## src/rtl/router_pkg.sv

```systemverilog
// Shared types and constants for the router output arbiter.
package router_pkg;

  localparam int NUM_PORTS = 3;

  // Header byte layout: payload length above, destination address below.
  localparam int LEN_MSB  = 7;
  localparam int LEN_LSB  = 2;
  localparam int ADDR_MSB = 1;
  localparam int ADDR_LSB = 0;

  typedef enum logic [2:0] {
    IDLE,
    HDR,
    HLEN,
    XFER,
    DONE
  } state_t;

  // Reduces a small sum of port indices back into 0..NUM_PORTS-1.
  function automatic logic [1:0] port_wrap(input logic [2:0] sum);
    return (sum >= 3'(NUM_PORTS)) ? 2'(sum - 3'(NUM_PORTS)) : sum[1:0];
  endfunction

endpackage

```

## src/rtl/router_rr_pick.sv

```systemverilog
// Combinational round-robin picker: first requester at or after rr, wrapping
// over the three ports.
module router_rr_pick
  import router_pkg::*;
(
  input  logic [NUM_PORTS-1:0] req,
  input  logic [1:0]           rr,
  output logic [NUM_PORTS-1:0] grant,
  output logic [1:0]           idx,
  output logic                 any
);

  logic [1:0]           cand [NUM_PORTS];
  logic [NUM_PORTS-1:0] hit;

  genvar gi;
  generate
    for (gi = 0; gi < NUM_PORTS; gi++) begin : g_cand
      assign cand[gi] = port_wrap(3'(rr) + 3'(gi));
      assign hit[gi]  = req[cand[gi]];
    end
  endgenerate

  // Lowest rotation offset wins.
  always_comb begin
    idx = cand[2];
    if (hit[1]) idx = cand[1];
    if (hit[0]) idx = cand[0];
  end

  assign any   = |hit;
  assign grant = any ? (NUM_PORTS'(1) << idx) : '0;

endmodule

```

## src/rtl/router_out_arbiter.sv

```systemverilog
// Drains the three router output FIFOs onto one shared byte link, a whole
// packet at a time, with round-robin fairness and starvation abort.
module router_out_arbiter
  import router_pkg::*;
#(
  parameter int DATA_W    = 8,
  parameter int LEN_W     = 6,
  parameter int STALL_MAX = 255
)(
  input  logic              clock,
  input  logic              resetn,
  input  logic              vld_out_0,
  input  logic              vld_out_1,
  input  logic              vld_out_2,
  input  logic [DATA_W-1:0] dout_out_0,
  input  logic [DATA_W-1:0] dout_out_1,
  input  logic [DATA_W-1:0] dout_out_2,
  output logic              read_enb_0,
  output logic              read_enb_1,
  output logic              read_enb_2,
  input  logic              link_ready,
  output logic              link_valid,
  output logic [DATA_W-1:0] link_data,
  output logic              link_sop,
  output logic              link_eop,
  output logic [1:0]        link_port,
  output logic              link_abort
);

  localparam int REM_W   = LEN_W + 1;
  localparam int STALL_W = $clog2(STALL_MAX + 1);

  state_t               state_reg, state_next;
  logic [1:0]           grant_reg, grant_next;
  logic [NUM_PORTS-1:0] grant_oh_reg, grant_oh_next;
  logic [1:0]           rr_reg, rr_next;
  logic [REM_W-1:0]     remaining_reg, remaining_next;
  logic [STALL_W-1:0]   stall_reg, stall_next;
  logic                 valid_reg, valid_next;
  logic                 sop_reg, sop_next;
  logic                 eop_reg, eop_next;
  logic                 abort_reg, abort_next;

  logic [NUM_PORTS-1:0] vld_vec, pick_grant, rd_vec;
  logic [1:0]           pick_idx;
  logic                 pick_any;
  logic                 vld_g;
  logic [DATA_W-1:0]    dout_g;
  logic [LEN_W-1:0]     hdr_len;
  logic [REM_W-1:0]     avail;
  logic                 issue, starved, stall_hit;

  assign vld_vec = {vld_out_2, vld_out_1, vld_out_0};

  router_rr_pick u_pick (
    .req   (vld_vec),
    .rr    (rr_reg),
    .grant (pick_grant),
    .idx   (pick_idx),
    .any   (pick_any)
  );

  always_comb begin
    case (grant_reg)
      2'd1:    begin vld_g = vld_out_1; dout_g = dout_out_1; end
      2'd2:    begin vld_g = vld_out_2; dout_g = dout_out_2; end
      default: begin vld_g = vld_out_0; dout_g = dout_out_0; end
    endcase
  end

  assign hdr_len = LEN_W'(dout_g[LEN_MSB:LEN_LSB]);

  // Reads still owed: the header counts as one; in HLEN the length comes
  // straight off the header beat so the first payload read is not delayed.
  always_comb begin
    case (state_reg)
      HDR:     avail = REM_W'(1);
      HLEN:    avail = REM_W'(hdr_len) + REM_W'(1);
      XFER:    avail = remaining_reg;
      default: avail = '0;
    endcase
  end

  assign issue     = (avail != '0) && vld_g && link_ready;
  assign starved   = ((state_reg == HDR) || (state_reg == XFER)) && !vld_g && link_ready;
  assign stall_hit = (stall_reg == STALL_W'(STALL_MAX - 1));

  always_ff @(posedge clock or negedge resetn) begin
    if (!resetn) begin
      state_reg     <= IDLE;
      grant_reg     <= '0;
      grant_oh_reg  <= '0;
      rr_reg        <= '0;
      remaining_reg <= '0;
      stall_reg     <= '0;
      valid_reg     <= 1'b0;
      sop_reg       <= 1'b0;
      eop_reg       <= 1'b0;
      abort_reg     <= 1'b0;
    end else begin
      state_reg     <= state_next;
      grant_reg     <= grant_next;
      grant_oh_reg  <= grant_oh_next;
      rr_reg        <= rr_next;
      remaining_reg <= remaining_next;
      stall_reg     <= stall_next;
      valid_reg     <= valid_next;
      sop_reg       <= sop_next;
      eop_reg       <= eop_next;
      abort_reg     <= abort_next;
    end
  end

  always_comb begin
    state_next     = state_reg;
    grant_next     = grant_reg;
    grant_oh_next  = grant_oh_reg;
    rr_next        = rr_reg;
    remaining_next = remaining_reg;
    stall_next     = stall_reg;
    valid_next     = issue;
    sop_next       = issue && (state_reg == HDR);
    eop_next       = 1'b0;
    abort_next     = 1'b0;
    case (state_reg)
      IDLE: begin
        remaining_next = '0;
        stall_next     = '0;
        if (pick_any) begin
          grant_next    = pick_idx;
          grant_oh_next = pick_grant;
          state_next    = HDR;
        end
      end
      HDR: begin
        if (issue) begin
          stall_next = '0;
          state_next = HLEN;
        end
      end
      HLEN: begin
        remaining_next = avail - REM_W'(issue);
        stall_next     = '0;
        if (issue && (avail == REM_W'(1))) begin
          eop_next   = 1'b1;
          state_next = DONE;
        end else begin
          state_next = XFER;
        end
      end
      XFER: begin
        if (issue) begin
          remaining_next = remaining_reg - REM_W'(1);
          stall_next     = '0;
          if (remaining_reg == REM_W'(1)) begin
            eop_next   = 1'b1;
            state_next = DONE;
          end
        end
      end
      DONE: begin
        rr_next    = port_wrap(3'(grant_reg) + 3'd1);
        state_next = IDLE;
      end
      default: state_next = IDLE;
    endcase
    if (starved) begin
      if (stall_hit) begin
        abort_next     = 1'b1;
        stall_next     = '0;
        remaining_next = '0;
        rr_next        = port_wrap(3'(grant_reg) + 3'd1);
        state_next     = IDLE;
      end else begin
        stall_next = stall_reg + STALL_W'(1);
      end
    end
  end

  always_comb begin
    rd_vec = '0;
    if (issue) rd_vec = grant_oh_reg;
    link_data = valid_reg ? dout_g : '0;
  end

  assign read_enb_0 = rd_vec[0];
  assign read_enb_1 = rd_vec[1];
  assign read_enb_2 = rd_vec[2];
  assign link_valid = valid_reg;
  assign link_sop   = sop_reg;
  assign link_eop   = eop_reg;
  assign link_port  = grant_reg;
  assign link_abort = abort_reg;

endmodule

```

## config.mk

```make
export PLATFORM = ihp-sg13g2
export DESIGN_NAME = router_out_arbiter
export DESIGN_NICKNAME = d
export VERILOG_FILES = /design/src/rtl/router_pkg.sv /design/src/rtl/router_rr_pick.sv /design/src/rtl/router_out_arbiter.sv
export SDC_FILE = /design/constraint.sdc
export NUM_CORES = 1
export LEC_CHECK = 0
export BUFFER_PORTS_ARGS = -buffer_cell sg13g2_buf_2
export CORE_MARGIN = 24
export CORE_UTILIZATION = 51
export DETAILED_ROUTE_END_ITERATION = 10
export PLACE_DENSITY_LB_ADDON = 0.15
export SETUP_SLACK_MARGIN = 0.02
export SYNTH_ARGS = -nofsm -noshare
export SYNTH_HDL_FRONTEND = slang
export SYNTH_SLANG_ARGS = --single-unit
```

## constraint.sdc

```tcl
create_clock -name clock -period 1.55 [get_ports clock]
set_clock_uncertainty 0.05 [all_clocks]
set_input_delay 0.0775 -clock clock [delete_from_list [all_inputs] [get_ports clock]]
set_output_delay 0.0775 -clock clock [all_outputs]
set_load 0.01 [all_outputs]
```

; Yosys cells after proc, flatten, opt, wreduce, memory -nomap -nowiden
; Cells that the tools add are included.
[totals]
reg_bits = 29
in_bits = 30
output_inout_bits = 17
[classes]
addsub = 11
magnitude_cmp = 7
eq_ne = 10
shift = 1
mux = 42
reduce_logical = 16
[ops]
columns = operator, count
row1 = $pmux 7 s3, 2
row2 = $mux 8, 4
row3 = $pmux 8 s2, 2
row4 = $mux 3, 8
row5 = $mux 7, 3
row6 = $mux 2, 9
row7 = $eq 7x1->1 const B, 2
row8 = $pmux 3 s4, 1
row9 = $ge 3x2->1 const B, 3
row10 = $lt 2x3->1 const B, 3
row11 = $add 8x1->8 const B, 1
row12 = $eq 8x8->1 const B, 1
row13 = $mux 1, 8
row14 = $sub 2x2->2 const B, 4
row15 = $add 6x1->7 const B, 1
row16 = $reduce_bool 7->1, 1
row17 = $sub 7x1->7, 1
row18 = $sub 7x1->7 const B, 1
row19 = $add 2x1->3 const B, 2
row20 = $bmux 1 s2, 3
row21 = $eq 3x2->1 const B, 2
row22 = $logic_and 1x1->1, 6
row23 = $pmux 1 s2, 2
row24 = $reduce_and 2->1, 2
row25 = 14 further kinds, 15

; Logic depth before layout (Yosys ltp)
; Gate-level depths: netlist (run 1).
[depth]
word_depth = 12
mapped_depth = 11
ltp_nobuf = 8

; Cells and area by module
; A second synthesis (run 1) with hierarchy kept.
[hier_totals]
cells_unflattened = 315
area_unflattened_um2 = 4392.2
[modules_own_cells]
columns = module, n_inst, cells_each, area_each_um2, seq_area_each_um2
row1 = router_out_arbiter, 1, 291, 4172.7, 1371.7
row2 = router_rr_pick, 1, 24, 219.5, 0.0

; Worst setup path before layout (run 1)
; OpenSTA, ideal clock, no wires.
[synth_timing]
path_type = register -> register
start = register grant_reg[1] (netlist: link_port[1])
end = register state_reg[0]
setup_time_ns = 0.116
arrival_time_ns = 1.426
slack_ns = -0.042
path_stages_with_launch = 11
n_path_buf = 2
cell_sequence = dfrbpq_1 buf_16 buf_16 mux2_1 mux2_2 a221oi_1 nand3_1 a21oi_2 a21oi_2 a221oi_1 or2_1
[synth_between]
elab_chain_cells = 12
word_cells_on_any_way = 20
[synth_lines]
columns = item, line
row1 = start: declaration, router_out_arbiter.sv:34  ; logic [1:0] grant_reg, grant_next;
row2 = start signal: assignment, router_out_arbiter.sv:102  ; grant_reg <= grant_next;
row3 = $eq 2x2->1 / $eq 2x1->1 (equally long branches), router_out_arbiter.sv:64  ; case (grant_reg)
row4 = $pmux 8 s2, router_out_arbiter.sv:64
row5 = $add 6x1->7, router_out_arbiter.sv:78  ; HLEN: avail = REM_W'(hdr_len) + REM_W'(1);
row6 = $pmux 7 s3, router_out_arbiter.sv:76  ; case (state_reg)
row7 = $reduce_bool 7->1, router_out_arbiter.sv:84  ; assign issue = (avail != '0) && vld_g && link_ready;
row8 = $logic_and 1x1->1 * (2 in series), router_out_arbiter.sv:84
row9 = via issue, router_out_arbiter.sv:51  ; logic issue, starved, stall_hit;
row10 = $logic_and 1x1->1, router_out_arbiter.sv:144  ; if (issue && (avail == REM_W'(1))) begin
row11 = $mux 3, router_out_arbiter.sv:144
row12 = $pmux 3 s4 *, router_out_arbiter.sv:125  ; case (state_reg)
row13 = $mux 3, router_out_arbiter.sv:168  ; if (stall_hit) begin
row14 = $mux 3 *, router_out_arbiter.sv:167  ; if (starved) begin
row15 = via state_next[0], router_out_arbiter.sv:33  ; state_t state_reg, state_next;
row16 = end signal: assignment, router_out_arbiter.sv:101  ; state_reg <= state_next;
row17 = end: declaration, router_out_arbiter.sv:33
; The timed path passes the listed nets; every way through them passes the cells marked *.
; A chain may end at the register's enable or synchronous reset.

; Worst setup path in the final report (run 1)
[layout_timing]
start = register grant_reg[1] (netlist: link_port[1])
end = register state_reg[1]
; The elaborated chain is that of the path after synthesis.

==> flow_metrics.py, run 1 <==
metrics = {
    "status": {
        "status": "finished, violations left",
        "violations": "setup timing",
    },
    "critical_path": {
        "critPathKind": "reg2reg",
        "worst_path_largest_cell_delay_ps": 240,
        "reg2reg_depth": 11,
        "timing.rr.start": "link_port[1]",
        "cp.arrival_ps": 1800,
        "critPathTopFamily": "compound AO/OA/AOI/OAI gates",
        "required_ps": 1580,
        "reg2reg_to": "state_reg[1]",
        "r2r_slack_ps": -220,
        "cp-end-kind": "register",
        "path_cells": "buf_8 -> mux2_1 -> nand2b_1 -> a221oi_1 -> nand3_1 -> a21oi_2 -> a21oi_2 -> buf_1 -> buf_1 -> a221oi_1 -> or2_1",
        "startpoint_type": "register",
        "crit_path_max_fanout": 6,
        "cp_slowest_cell": "dfrbpq_2",
        "path_buf_inv": 3,
    },
    "grt": {
        "track_usage": 0.0666,
        "antenna_found_initial": 0,
        "grt_pass1_vias": 2254,
        "grt_max_degree": 9,
        "grt_pass1_wl_mm": 13.5,
        "grt_overflow_total": 0,
    },
    "detailed_routing": {
        "ant_nets": 0,
        "vias": 2185,
        "viasPerCell": 5.73,
        "drtIter0Drc": 107,
        "wl_metal2_mm": 4.72,
        "top_layer": "Metal5",
        "drt_first_pass_iters": 4,
        "wl_mm": 8.62,
        "wl_per_cell_um": 22.6,
        "dr_wl_metal3_mm": 3.65,
        "drc_errors": 0,
        "route.metal4.wl_um": 220,
    },
    "floorplan": {
        "ios": 47,
        "fp.coreArea_um2": 7190,
        "fp.dieArea_um2": 18100,
        "row_count": 22,
        "die_h_um": 135,
        "nWellTaps": 0,
        "die_w_um": 135,
        "initial_utilization": 0.532,
    },
    "pwr": {
        "p_seq_frac": 0.386,
        "p_leak_uw": 0.172,
        "p_int_uw": 2190,
        "switchingPower_uw": 1200,
        "power_per_cell_area_nw_per_um2": 700,
        "combPwrFrac": 0.531,
        "p_sw_frac": 0.354,
        "clkPwrFrac": 0.084,
        "ir_worst_vdd_mv": 5.80,
    },
    "place": {
        "port_buffers": 46,
        "place_ws_ps": -110,
        "place_congestion": 0.519,
        "dpl.hpwl_mm": 6.91,
    },
    "synth": {
        "ys_top_cells_by_count": "26 x dfrbpq_1, 26 x nor2_1, 20 x nand2_1",
        "synth_top_area_cell": "dfrbpq_1",
        "synth-simple-area-share": 0.297,
        "synth-xor-area-share": 0.0608,
        "synth_cells": 270,
        "synth.mux.area_fraction": 0.0917,
        "synth_compound_area_frac": 0.144,
        "syn_area_um2": 3820,
        "synth_top_cells_by_area": "dfrbpq_1 33%, mux2_1 7.6%, nor2_1 4.9%",
        "yosysTopAreaCellShare": 0.334,
        "syn-num-nets": 300,
        "synth_cell_types": 33,
        "synth_comb_area_leader": "simple AND/OR/NAND/NOR gates",
        "syn_avg_cell_area_um2": 14.1,
        "yosys_most_used_dff": "dfrbpq_1",
        "synth_warnings": 1,
        "ys_ff_latch": 26,
        "seq_area_frac_synth": 0.334,
    },
    "cts": {
        "clkTransAtPathRegs_ps": 50,
        "cts_tree": "done",
        "cts_buffer_depth": 2,
        "htreeDepth": 2,
        "clock_latency_ps": 200,
        "cts_sinks": 26,
        "hold_buffers": 0,
        "cts-root-buf": "buf_4",
        "cts_made_buffers": 5,
    },
    "cells_and_area": {
        "area_growth_pct": 26.9,
        "diodes": 0,
        "largest_reg_flops": 8,
        "fin_nets": 410,
        "final_util": 0.675,
        "drive_gt1_frac": 0.231,
    },
    "timing": {
        "timing.fmax_mhz": 566,
        "setup_slack_ps": -218,
        "slew_headroom": 0.863,
        "slew_violations": 0,
        "rsz0062_at_grt": "yes",
        "fin_crit_sh": 1.14,
        "setup_tns_ps": -3020,
        "drv_fanout": 0,
        "fin_crit_ps": 1770,
        "whs_ps": 71.3,
        "hold_viol": 0,
        "worst_slew_pin_slew_ps": 345,
        "setup_viol": 23,
    },
    "min_path": {
        "hold_path_class": "in2async",
    },
    "flow_run": {
        "drv_cap": 0,
    },
}
how the worst max path moves through the flow:
stage                  from          endpoint  slack, ps  depth (start not counted)
2_1_floorplan  link_port[1]      state_reg[0]         -7                         10
3_3_place_gp   link_port[1]  remaining_reg[6]        -80                         10
3_5_place_dp   link_port[1]      stall_reg[1]       -110                         10
4_1_cts        link_port[1]        read_enb_0       -200                         10
5_1_grt        link_port[1]      state_reg[0]       -330                         11
6_report       link_port[1]      state_reg[1]       -220                         11
cell type report:
type                    count  area (um^2)
clock buffers               6         79.8
clock inverters             2         10.9
fillers                   379         2340
inverters                  15         83.5
multi-input cells         214         2330
flip-flops and latches     26         1280
repair buffers            118         1070
layer usage:
metal | track usage | vias up
Metal1 | - | 1174
Metal2 | 0.168 | 973
Metal4 | 0.00103 | 4
Metal3 | 0.104 | 34
Metal5 | 0 | -
logic make-up (layout without fill, tap and decap cells):
kind of cell	after synthesis	after routing
AO/OA/AOI/OAI	53	53
XOR/XNOR	16	16
buffers and inverters	30	141
flip-flops	26	26
multiplexers	19	19
AND/OR/NAND/NOR	126	126
per-stage QoR:
stage	std cells	power (uW)	area, um^2
finish	381	3390	4850
global placement	361	2960	4530
global route	381	3630	4850
floorplan	270	2480	3820
detailed placement	361	2980	4530
CTS	380	3370	4830
timing repair:
item	4_1_cts	5_1_grt
setup buffers	12	5
gates resized for setup	19	7
pin swaps	15	14
setup endpoints to repair	24	24
placed cells by master, fill, tap and decap left out, types with 7 or more instances in the layout:
| cell | Yosys | layout |
|---|---|---|
| inv_1 | 14 | 16 |
| buf_2 | 5 | 53 |
| buf_1 | 8 | 58 |
| and2_1 | 10 | 10 |
| a221oi_1 | 7 | 7 |
| a21oi_1 | 16 | 15 |
| nor2b_1 | 13 | 11 |
| nand3_1 | 12 | 12 |
| o21ai_1 | 18 | 18 |
| xnor2_1 | 13 | 13 |
| buf_4 | 0 | 7 |
| nand2b_1 | 8 | 8 |
| dfrbpq_1 | 26 | 25 |
| mux2_1 | 16 | 16 |
| nor2_1 | 26 | 23 |
| a22oi_1 | 8 | 8 |
| nand2_1 | 20 | 19 |
power by group through the flow:
stage	Combinational (uW)	Sequential, uW	Clock (uW)
after global routing	1990	1330	316
after CTS	1770	1310	291
final	1800	1310	284
after detailed placement	1660	1320	0
after global placement	1640	1320	0
after floorplan	1200	1280	0
Note: power is estimated with default switching activity, not from simulation.
==> run 2, diff against run 1 <==
--- a/config.mk
+++ b/config.mk
@@ -9,7 +9,8 @@
 export CORE_MARGIN = 24
 export CORE_UTILIZATION = 51
 export DETAILED_ROUTE_END_ITERATION = 10
-export PLACE_DENSITY_LB_ADDON = 0.15
+export PLACE_DENSITY = 0.74
+export RECOVER_POWER = 100
 export SETUP_SLACK_MARGIN = 0.02
 export SYNTH_ARGS = -nofsm -noshare
 export SYNTH_HDL_FRONTEND = slang
==> run 2 against run 1 <==
Net effect:
- the flow still finishes with violations (setup timing)
- global-route usage is essentially flat
- via count up 2.5%
- register-to-register slack is essentially flat
- final area is essentially flat
- critical path type unchanged
==> flow_metrics.py, run 2 (synthesis results as in run 1) <==
metrics = {
    "status": {
        "status": "finished, violations left",
        "violations": "setup timing",
    },
    "cts": {
        "cts_buffer_depth": 2,
        "clock_latency_ps": 190,
        "cts_made_buffers": 5,
        "cts_sinks": 26,
        "clkTransAtPathRegs_ps": 50,
        "htreeDepth": 2,
        "cts-root-buf": "buf_4",
        "cts_tree": "done",
    },
    "critical_path": {
        "reg2reg_depth": 12,
        "crit_path_max_fanout": 7,
        "cp_slowest_cell": "dfrbpq_2",
        "path_cells": "buf_8 -> mux2_1 -> nand2b_1 -> a221oi_1 -> nand3_1 -> buf_2 -> buf_2 -> a221oi_1 -> buf_2 -> nor3_1 -> xnor2_1 -> nor2_1",
        "worst_path_largest_cell_delay_ps": 240,
        "required_ps": 1560,
        "timing.rr.start": "link_port[1]",
        "critPathKind": "reg2reg",
        "cp.arrival_ps": 1790,
        "crit_top_cell": "buf_2",
        "startpoint_type": "register",
        "r2r_slack_ps": -230,
        "cp-end-kind": "register",
        "reg2reg_to": "stall_reg[3]",
    },
    "detailed_routing": {
        "viasPerCell": 5.83,
        "drc_errors": 0,
        "vias": 2240,
        "wl_mm": 8.71,
        "drtIter0Drc": 149,
        "wl_per_cell_um": 22.7,
        "drt_first_pass_iters": 4,
        "ant_nets": 0,
    },
    "cells_and_area": {
        "layout_commonest_cell": "buf_1",
        "fin_nets": 413,
        "largest_reg_flops": 8,
        "multiInputGateArea_um2": 2310,
        "drive_gt1_frac": 0.221,
        "layout.cells.non_filler": 384,
        "mostFrequentLayoutCells": "61 x buf_1, 53 x buf_2, 25 x dfrbpq_1",
        "fillers": 380,
        "register_area_um2": 1280,
        "area_growth_pct": 26.8,
        "diodes": 0,
    },
    "pwr": {
        "p_int_uw": 2210,
        "switchingPower_uw": 1200,
        "fin_total_pwr_uw": 3410,
        "p_seq_frac": 0.389,
        "power_per_cell_area_nw_per_um2": 703,
        "p_leak_uw": 0.173,
        "ir_worst_vdd_mv": 6.47,
        "combPwrFrac": 0.532,
        "p_sw_frac": 0.351,
        "clkPwrFrac": 0.079,
    },
    "place": {
        "port_buffers": 46,
        "dp_cells": 358,
        "place_congestion": 0.551,
        "dpl.hpwl_mm": 6.99,
    },
    "min_path": {
        "min_to": "link_port[0]",
        "hold_path_class": "in2reg",
        "whs_path_depth": 3,
        "hp-start": "vld_out_1",
    },
    "floorplan": {
        "die_w_um": 135,
        "fp.dieArea_um2": 18100,
        "row_count": 22,
        "ios": 47,
        "nWellTaps": 0,
        "die_h_um": 135,
        "fp.coreArea_um2": 7190,
        "initial_utilization": 0.532,
    },
    "timing": {
        "drv_fanout": 0,
        "slew_violations": 0,
        "whs_ps": 106,
        "rsz0062_at_grt": "yes",
        "fin_crit_sh": 1.15,
        "timing.fmax_mhz": 563,
        "fin_crit_ps": 1780,
        "worst_slew_pin_slew_ps": 385,
        "setup_viol": 23,
        "hold_viol": 0,
        "slew_headroom": 0.847,
        "setup_slack_ps": -226,
    },
    "grt": {
        "top_usage_layer": "Metal2",
        "grt_max_degree": 9,
        "use_metal4": 0,
        "grt_overflow_total": 0,
        "track_usage": 0.0662,
        "grt_pass1_vias": 2249,
        "antenna_found_initial": 0,
        "grtUsagemetal3": 0.0971,
        "grt_pass1_wl_mm": 14.0,
        "metal2_usage": 0.177,
    },
    "flow_run": {
        "drv_cap": 0,
    },
}
==> run 2: metrics by stage <==
| step | utilization | area (um^2) | TNS (ps) | setup slack (ps) |
|---|---|---|---|---|
| after floorplan | - | 3820 | -14.3 | -7.14 |
| after global routing | 0.674 | 4840 | -6780 | -378 |
| after global placement | 0.627 | 4510 | -609 | -82.7 |
| final | 0.674 | 4840 | -3450 | -226 |
| after CTS | 0.659 | 4740 | -2240 | -165 |
| after detailed placement | 0.627 | 4510 | -1240 | -128 |
==> run 2: routing by layer <==
metal,up-vias,routed length (um)
Metal5,-,29
Metal4,2,275
Metal3,62,3500
Metal2,995,4900
Metal1,1181,-
==> run 2: timing repair <==
action	CTS	global route
cloned	0	0
pin swaps	14	13
setup buffers	13	8
hold buffers	0	0
setup endpoints to repair	24	25
gates resized for setup	9	19
==> run 2: layout make-up <==
| class | instances | area share |
|---|---|---|
| Multi-Input combinational cell | 214 | 0.476 |
| Sequential cell | 26 | 0.263 |
| Timing Repair Buffer | 121 | 0.224 |
| Inverter | 15 | 0.0172 |
| Clock buffer | 6 | 0.0165 |
| Clock inverter | 2 | 0.00225 |
==> run 2: worst max-delay path by stage <==
stage / startpoint / endpoint / slack (ps) / cells after the start
after detailed placement: link_port[1] / stall_reg[6] / -130 / 10
after floorplan: link_port[1] / state_reg[0] / -7 / 10
after global placement: link_port[1] / stall_reg[4] / -80 / 10
final: link_port[1] / stall_reg[3] / -230 / 12
after CTS: link_port[1] / stall_reg[3] / -170 / 11
after global routing: link_port[1] / stall_reg[2] / -380 / 12
==> run 2: worst max-delay path: cells and delay by family (launching register included) <==
kind	cells	cell delay (ps)
and+or+nand+nor	4	340
xor gates and xnor gates	1	90
AOI/OAI and AO/OA	2	320
DFF	1	240
buffers and inverters	4	440
muxes	1	160
==> run 2: power by group through the flow <==
| stage | sequential (uW) | combinational, uW | clock, uW |
|---|---|---|---|
| floorplan | 1280 | 1200 | 0 |
| global placement | 1330 | 1620 | 0 |
| detailed placement | 1340 | 1650 | 0 |
| CTS | 1330 | 1740 | 280 |
| global route | 1350 | 2000 | 302 |
| finish | 1330 | 1810 | 270 |
==> run 3, diff against run 2 <==
--- a/config.mk
+++ b/config.mk
@@ -7,11 +7,12 @@
 export LEC_CHECK = 0
 export BUFFER_PORTS_ARGS = -buffer_cell sg13g2_buf_2
 export CORE_MARGIN = 24
-export CORE_UTILIZATION = 51
+export CORE_UTILIZATION = 52
 export DETAILED_ROUTE_END_ITERATION = 10
 export PLACE_DENSITY = 0.74
 export RECOVER_POWER = 100
 export SETUP_SLACK_MARGIN = 0.02
 export SYNTH_ARGS = -nofsm -noshare
 export SYNTH_HDL_FRONTEND = slang
+export SYNTH_HIERARCHICAL = 1
 export SYNTH_SLANG_ARGS = --single-unit
==> run 3 against run 2 <==
Net effect:
- the run still ends with setup timing unresolved
- utilization increased by 4.2 points
- worst setup slack got worse by 29 ps
- critical path depth decreased by 1
- register-to-register slack got worse by 30 ps
- final cell count increased by 23%
- first-iteration DRC count increased by 57%
- highest routed layer is now Metal4
- sequential share of layout area decreased by 2.2 points
- final area increased by 18%
- area after synthesis increased by 15%
- hold slack improved by 4.5 ps
==> flow_metrics.py, run 3 <==
metrics = {
    "status": {
        "status": "finished, violations left",
        "violations": "setup timing",
    },
    "detailed_routing": {
        "viasPerCell": 6.16,
        "dr_wl_metal3_mm": 4.84,
        "ant_nets": 0,
        "top_layer": "Metal4",
        "drtIter0Drc": 234,
        "drt_first_pass_iters": 4,
        "route.metal4.wl_um": 522,
        "wl_metal2_mm": 5.51,
        "drc_errors": 0,
        "vias": 2900,
        "wl_mm": 10.9,
        "wl_per_cell_um": 23.1,
    },
    "cells_and_area": {
        "diodes": 0,
        "drive_gt1_frac": 0.214,
        "largest_reg_flops": 8,
        "layout.cells.non_filler": 471,
        "layout_commonest_cell": "buf_1",
        "fin_nets": 500,
        "design_area_um2": 5710,
        "fillers": 395,
        "mostFrequentLayoutCells": "102 x buf_1, 57 x buf_2, 29 x nor2_1",
        "area_growth_pct": 29.9,
    },
    "synth": {
        "synth_cell_types": 37,
        "ys_ff_latch": 28,
        "synth_cells": 315,
        "syn_area_um2": 4390,
        "ys_top_cells_by_count": "31 x nor2_1, 28 x a21oi_1, 28 x dfrbpq_1, 28 x inv_1, 23 x nand2_1",
        "synth_warnings": 4,
        "synth_top_area_cell": "dfrbpq_1",
        "seq_area_frac_synth": 0.312,
        "synth_top_cells_by_area": "dfrbpq_1 31%, a21oi_1 5.8%, mux2_1 5.8%",
        "yosysTopAreaCellShare": 0.312,
        "synth_most_common_cell": "nor2_1",
        "syn-num-nets": 345,
        "yosys_most_used_dff": "dfrbpq_1",
        "syn_avg_cell_area_um2": 13.9,
    },
    "cts": {
        "clkTransAtPathRegs_ps": 50,
        "cts_made_buffers": 5,
        "cts_sinks": 28,
        "cts_tree": "done",
        "clock_latency_ps": 200,
        "hold_buffers": 0,
        "cts-root-buf": "buf_4",
        "cts_buffer_depth": 2,
        "htreeDepth": 2,
    },
    "timing": {
        "slew_violations": 0,
        "setup_viol": 20,
        "rsz0062_at_grt": "yes",
        "fin_crit_sh": 1.16,
        "timing.fmax_mhz": 554,
        "worst_slew_pin_slew_ps": 246,
        "setup_slack_ps": -255,
        "drv_fanout": 0,
        "fin_crit_ps": 1800,
        "slew_headroom": 0.902,
        "hold_viol": 0,
    },
    "place": {
        "place_ws_ps": -204,
        "placed_area_um2": 5260,
        "place_congestion": 0.525,
        "dpl.hpwl_mm": 8.42,
        "dp_cells": 429,
        "port_buffers": 46,
    },
    "floorplan": {
        "row_count": 23,
        "initial_utilization": 0.551,
        "nWellTaps": 0,
        "die_w_um": 140,
        "die_h_um": 140,
        "fp.coreArea_um2": 7970,
        "fp.dieArea_um2": 19600,
        "ios": 47,
    },
    "pwr": {
        "ir_worst_vdd_mv": 7.09,
        "power_per_cell_area_nw_per_um2": 732,
        "p_leak_uw": 0.173,
    },
    "grt": {
        "track_usage": 0.0736,
        "grt_overflow_total": 0,
        "grt_pass1_vias": 2895,
        "grt_max_degree": 9,
        "antenna_found_initial": 0,
        "grt_pass1_wl_mm": 16.8,
    },
    "critical_path": {
        "cp-end-kind": "register",
        "timing.rr.start": "link_port[0]",
        "cp.arrival_ps": 1810,
        "critPathLaunch": "link_port[0]",
        "startpoint_type": "register",
        "critPathKind": "reg2reg",
        "crit_path_max_fanout": 7,
        "required_ps": 1560,
    },
    "flow_run": {
        "drv_cap": 0,
    },
    "min_path": {
        "hold_path_class": "in2async",
    },
}
-- run 3: cell types whose count changed in the layout (fill, tap and decap cells not counted), sizes merged, moves of 7 or more --
cell,change
buf,+42
nor2b,-7
a21oi,+12
nor4,+12
xnor2,-8
inv,+11
-- run 3: cell families after synthesis --
group                     share of synthesized area
xor gates and xnor gates                     0.0198
muxes                                        0.0760
buffers and inverters                        0.0777
AOI/OAI and AO/OA                             0.180
DFF                                           0.312
and+or+nand+nor                               0.334
-- run 3: path summary, 6_finish.rpt --
check	end	slack (ps)	cells past startpoint
max in group asynchronous	state_reg[1]	1020	2
min reg2reg	grant_oh_reg[0]	270	1
min	stall_reg[0]	110	1
min in group clock	grant_oh_reg[0]	140	4
max reg2reg	stall_reg[7]	-250	11
max	stall_reg[7]	-250	11
-- run 3: critical path, stage by stage (launching register included) --
cell	delay [ps]
dfrbpq_2	240
buf_8	90
nor2b_2	50
a22oi_1	140
a221oi_1	130
buf_2	120
buf_2	80
a21o_1	120
a221oi_1	180
buf_4	180
mux2_1	180
nor4_2	110
-- run 3: final cells by class --
class	instances	area [um^2]	area share
Multi-Input combinational cell	246	2750	0.482
Sequential cell	28	1380	0.241
Timing Repair Buffer	161	1340	0.234
Inverter	28	154	0.0270
Clock buffer	8	94.3	0.0165
-- run 3: stage by stage --
stage / setup TNS (ps) / power [uW] / hold WS (ps) / util
2_1_floorplan: 0 / 2830 / 125 / -
3_3_place_gp: -1170 / 3480 / 244 / 0.660
3_5_place_dp: -2820 / 3530 / 250 / 0.660
4_1_cts: -1800 / 4010 / 46.8 / 0.703
5_1_grt: -5100 / 4470 / 109 / 0.716
6_report: -3120 / 4180 / 110 / 0.716
-- run 3: report_power, final --
group | total, uW | switching [uW] | internal (uW)
Clock | 297 | 156 | 141
Sequential | 1390 | 117 | 1280
Combinational | 2490 | 1350 | 1140
Total | 4180 | 1620 | 2560
-- run 3: repair_timing --
action	in CTS	in global routing
pin swaps	25	19
setup buffers	28	14
gates resized for setup	14	13
hold endpoints to repair	0	0
setup endpoints to repair	21	22
-- run 3: metal layers --
layer | vias to the layer above | global-route usage
Metal4 | 0 | 0.00306
Metal1 | 1471 | -
Metal3 | 106 | 0.118
Metal5 | - | 0
Metal2 | 1323 | 0.181
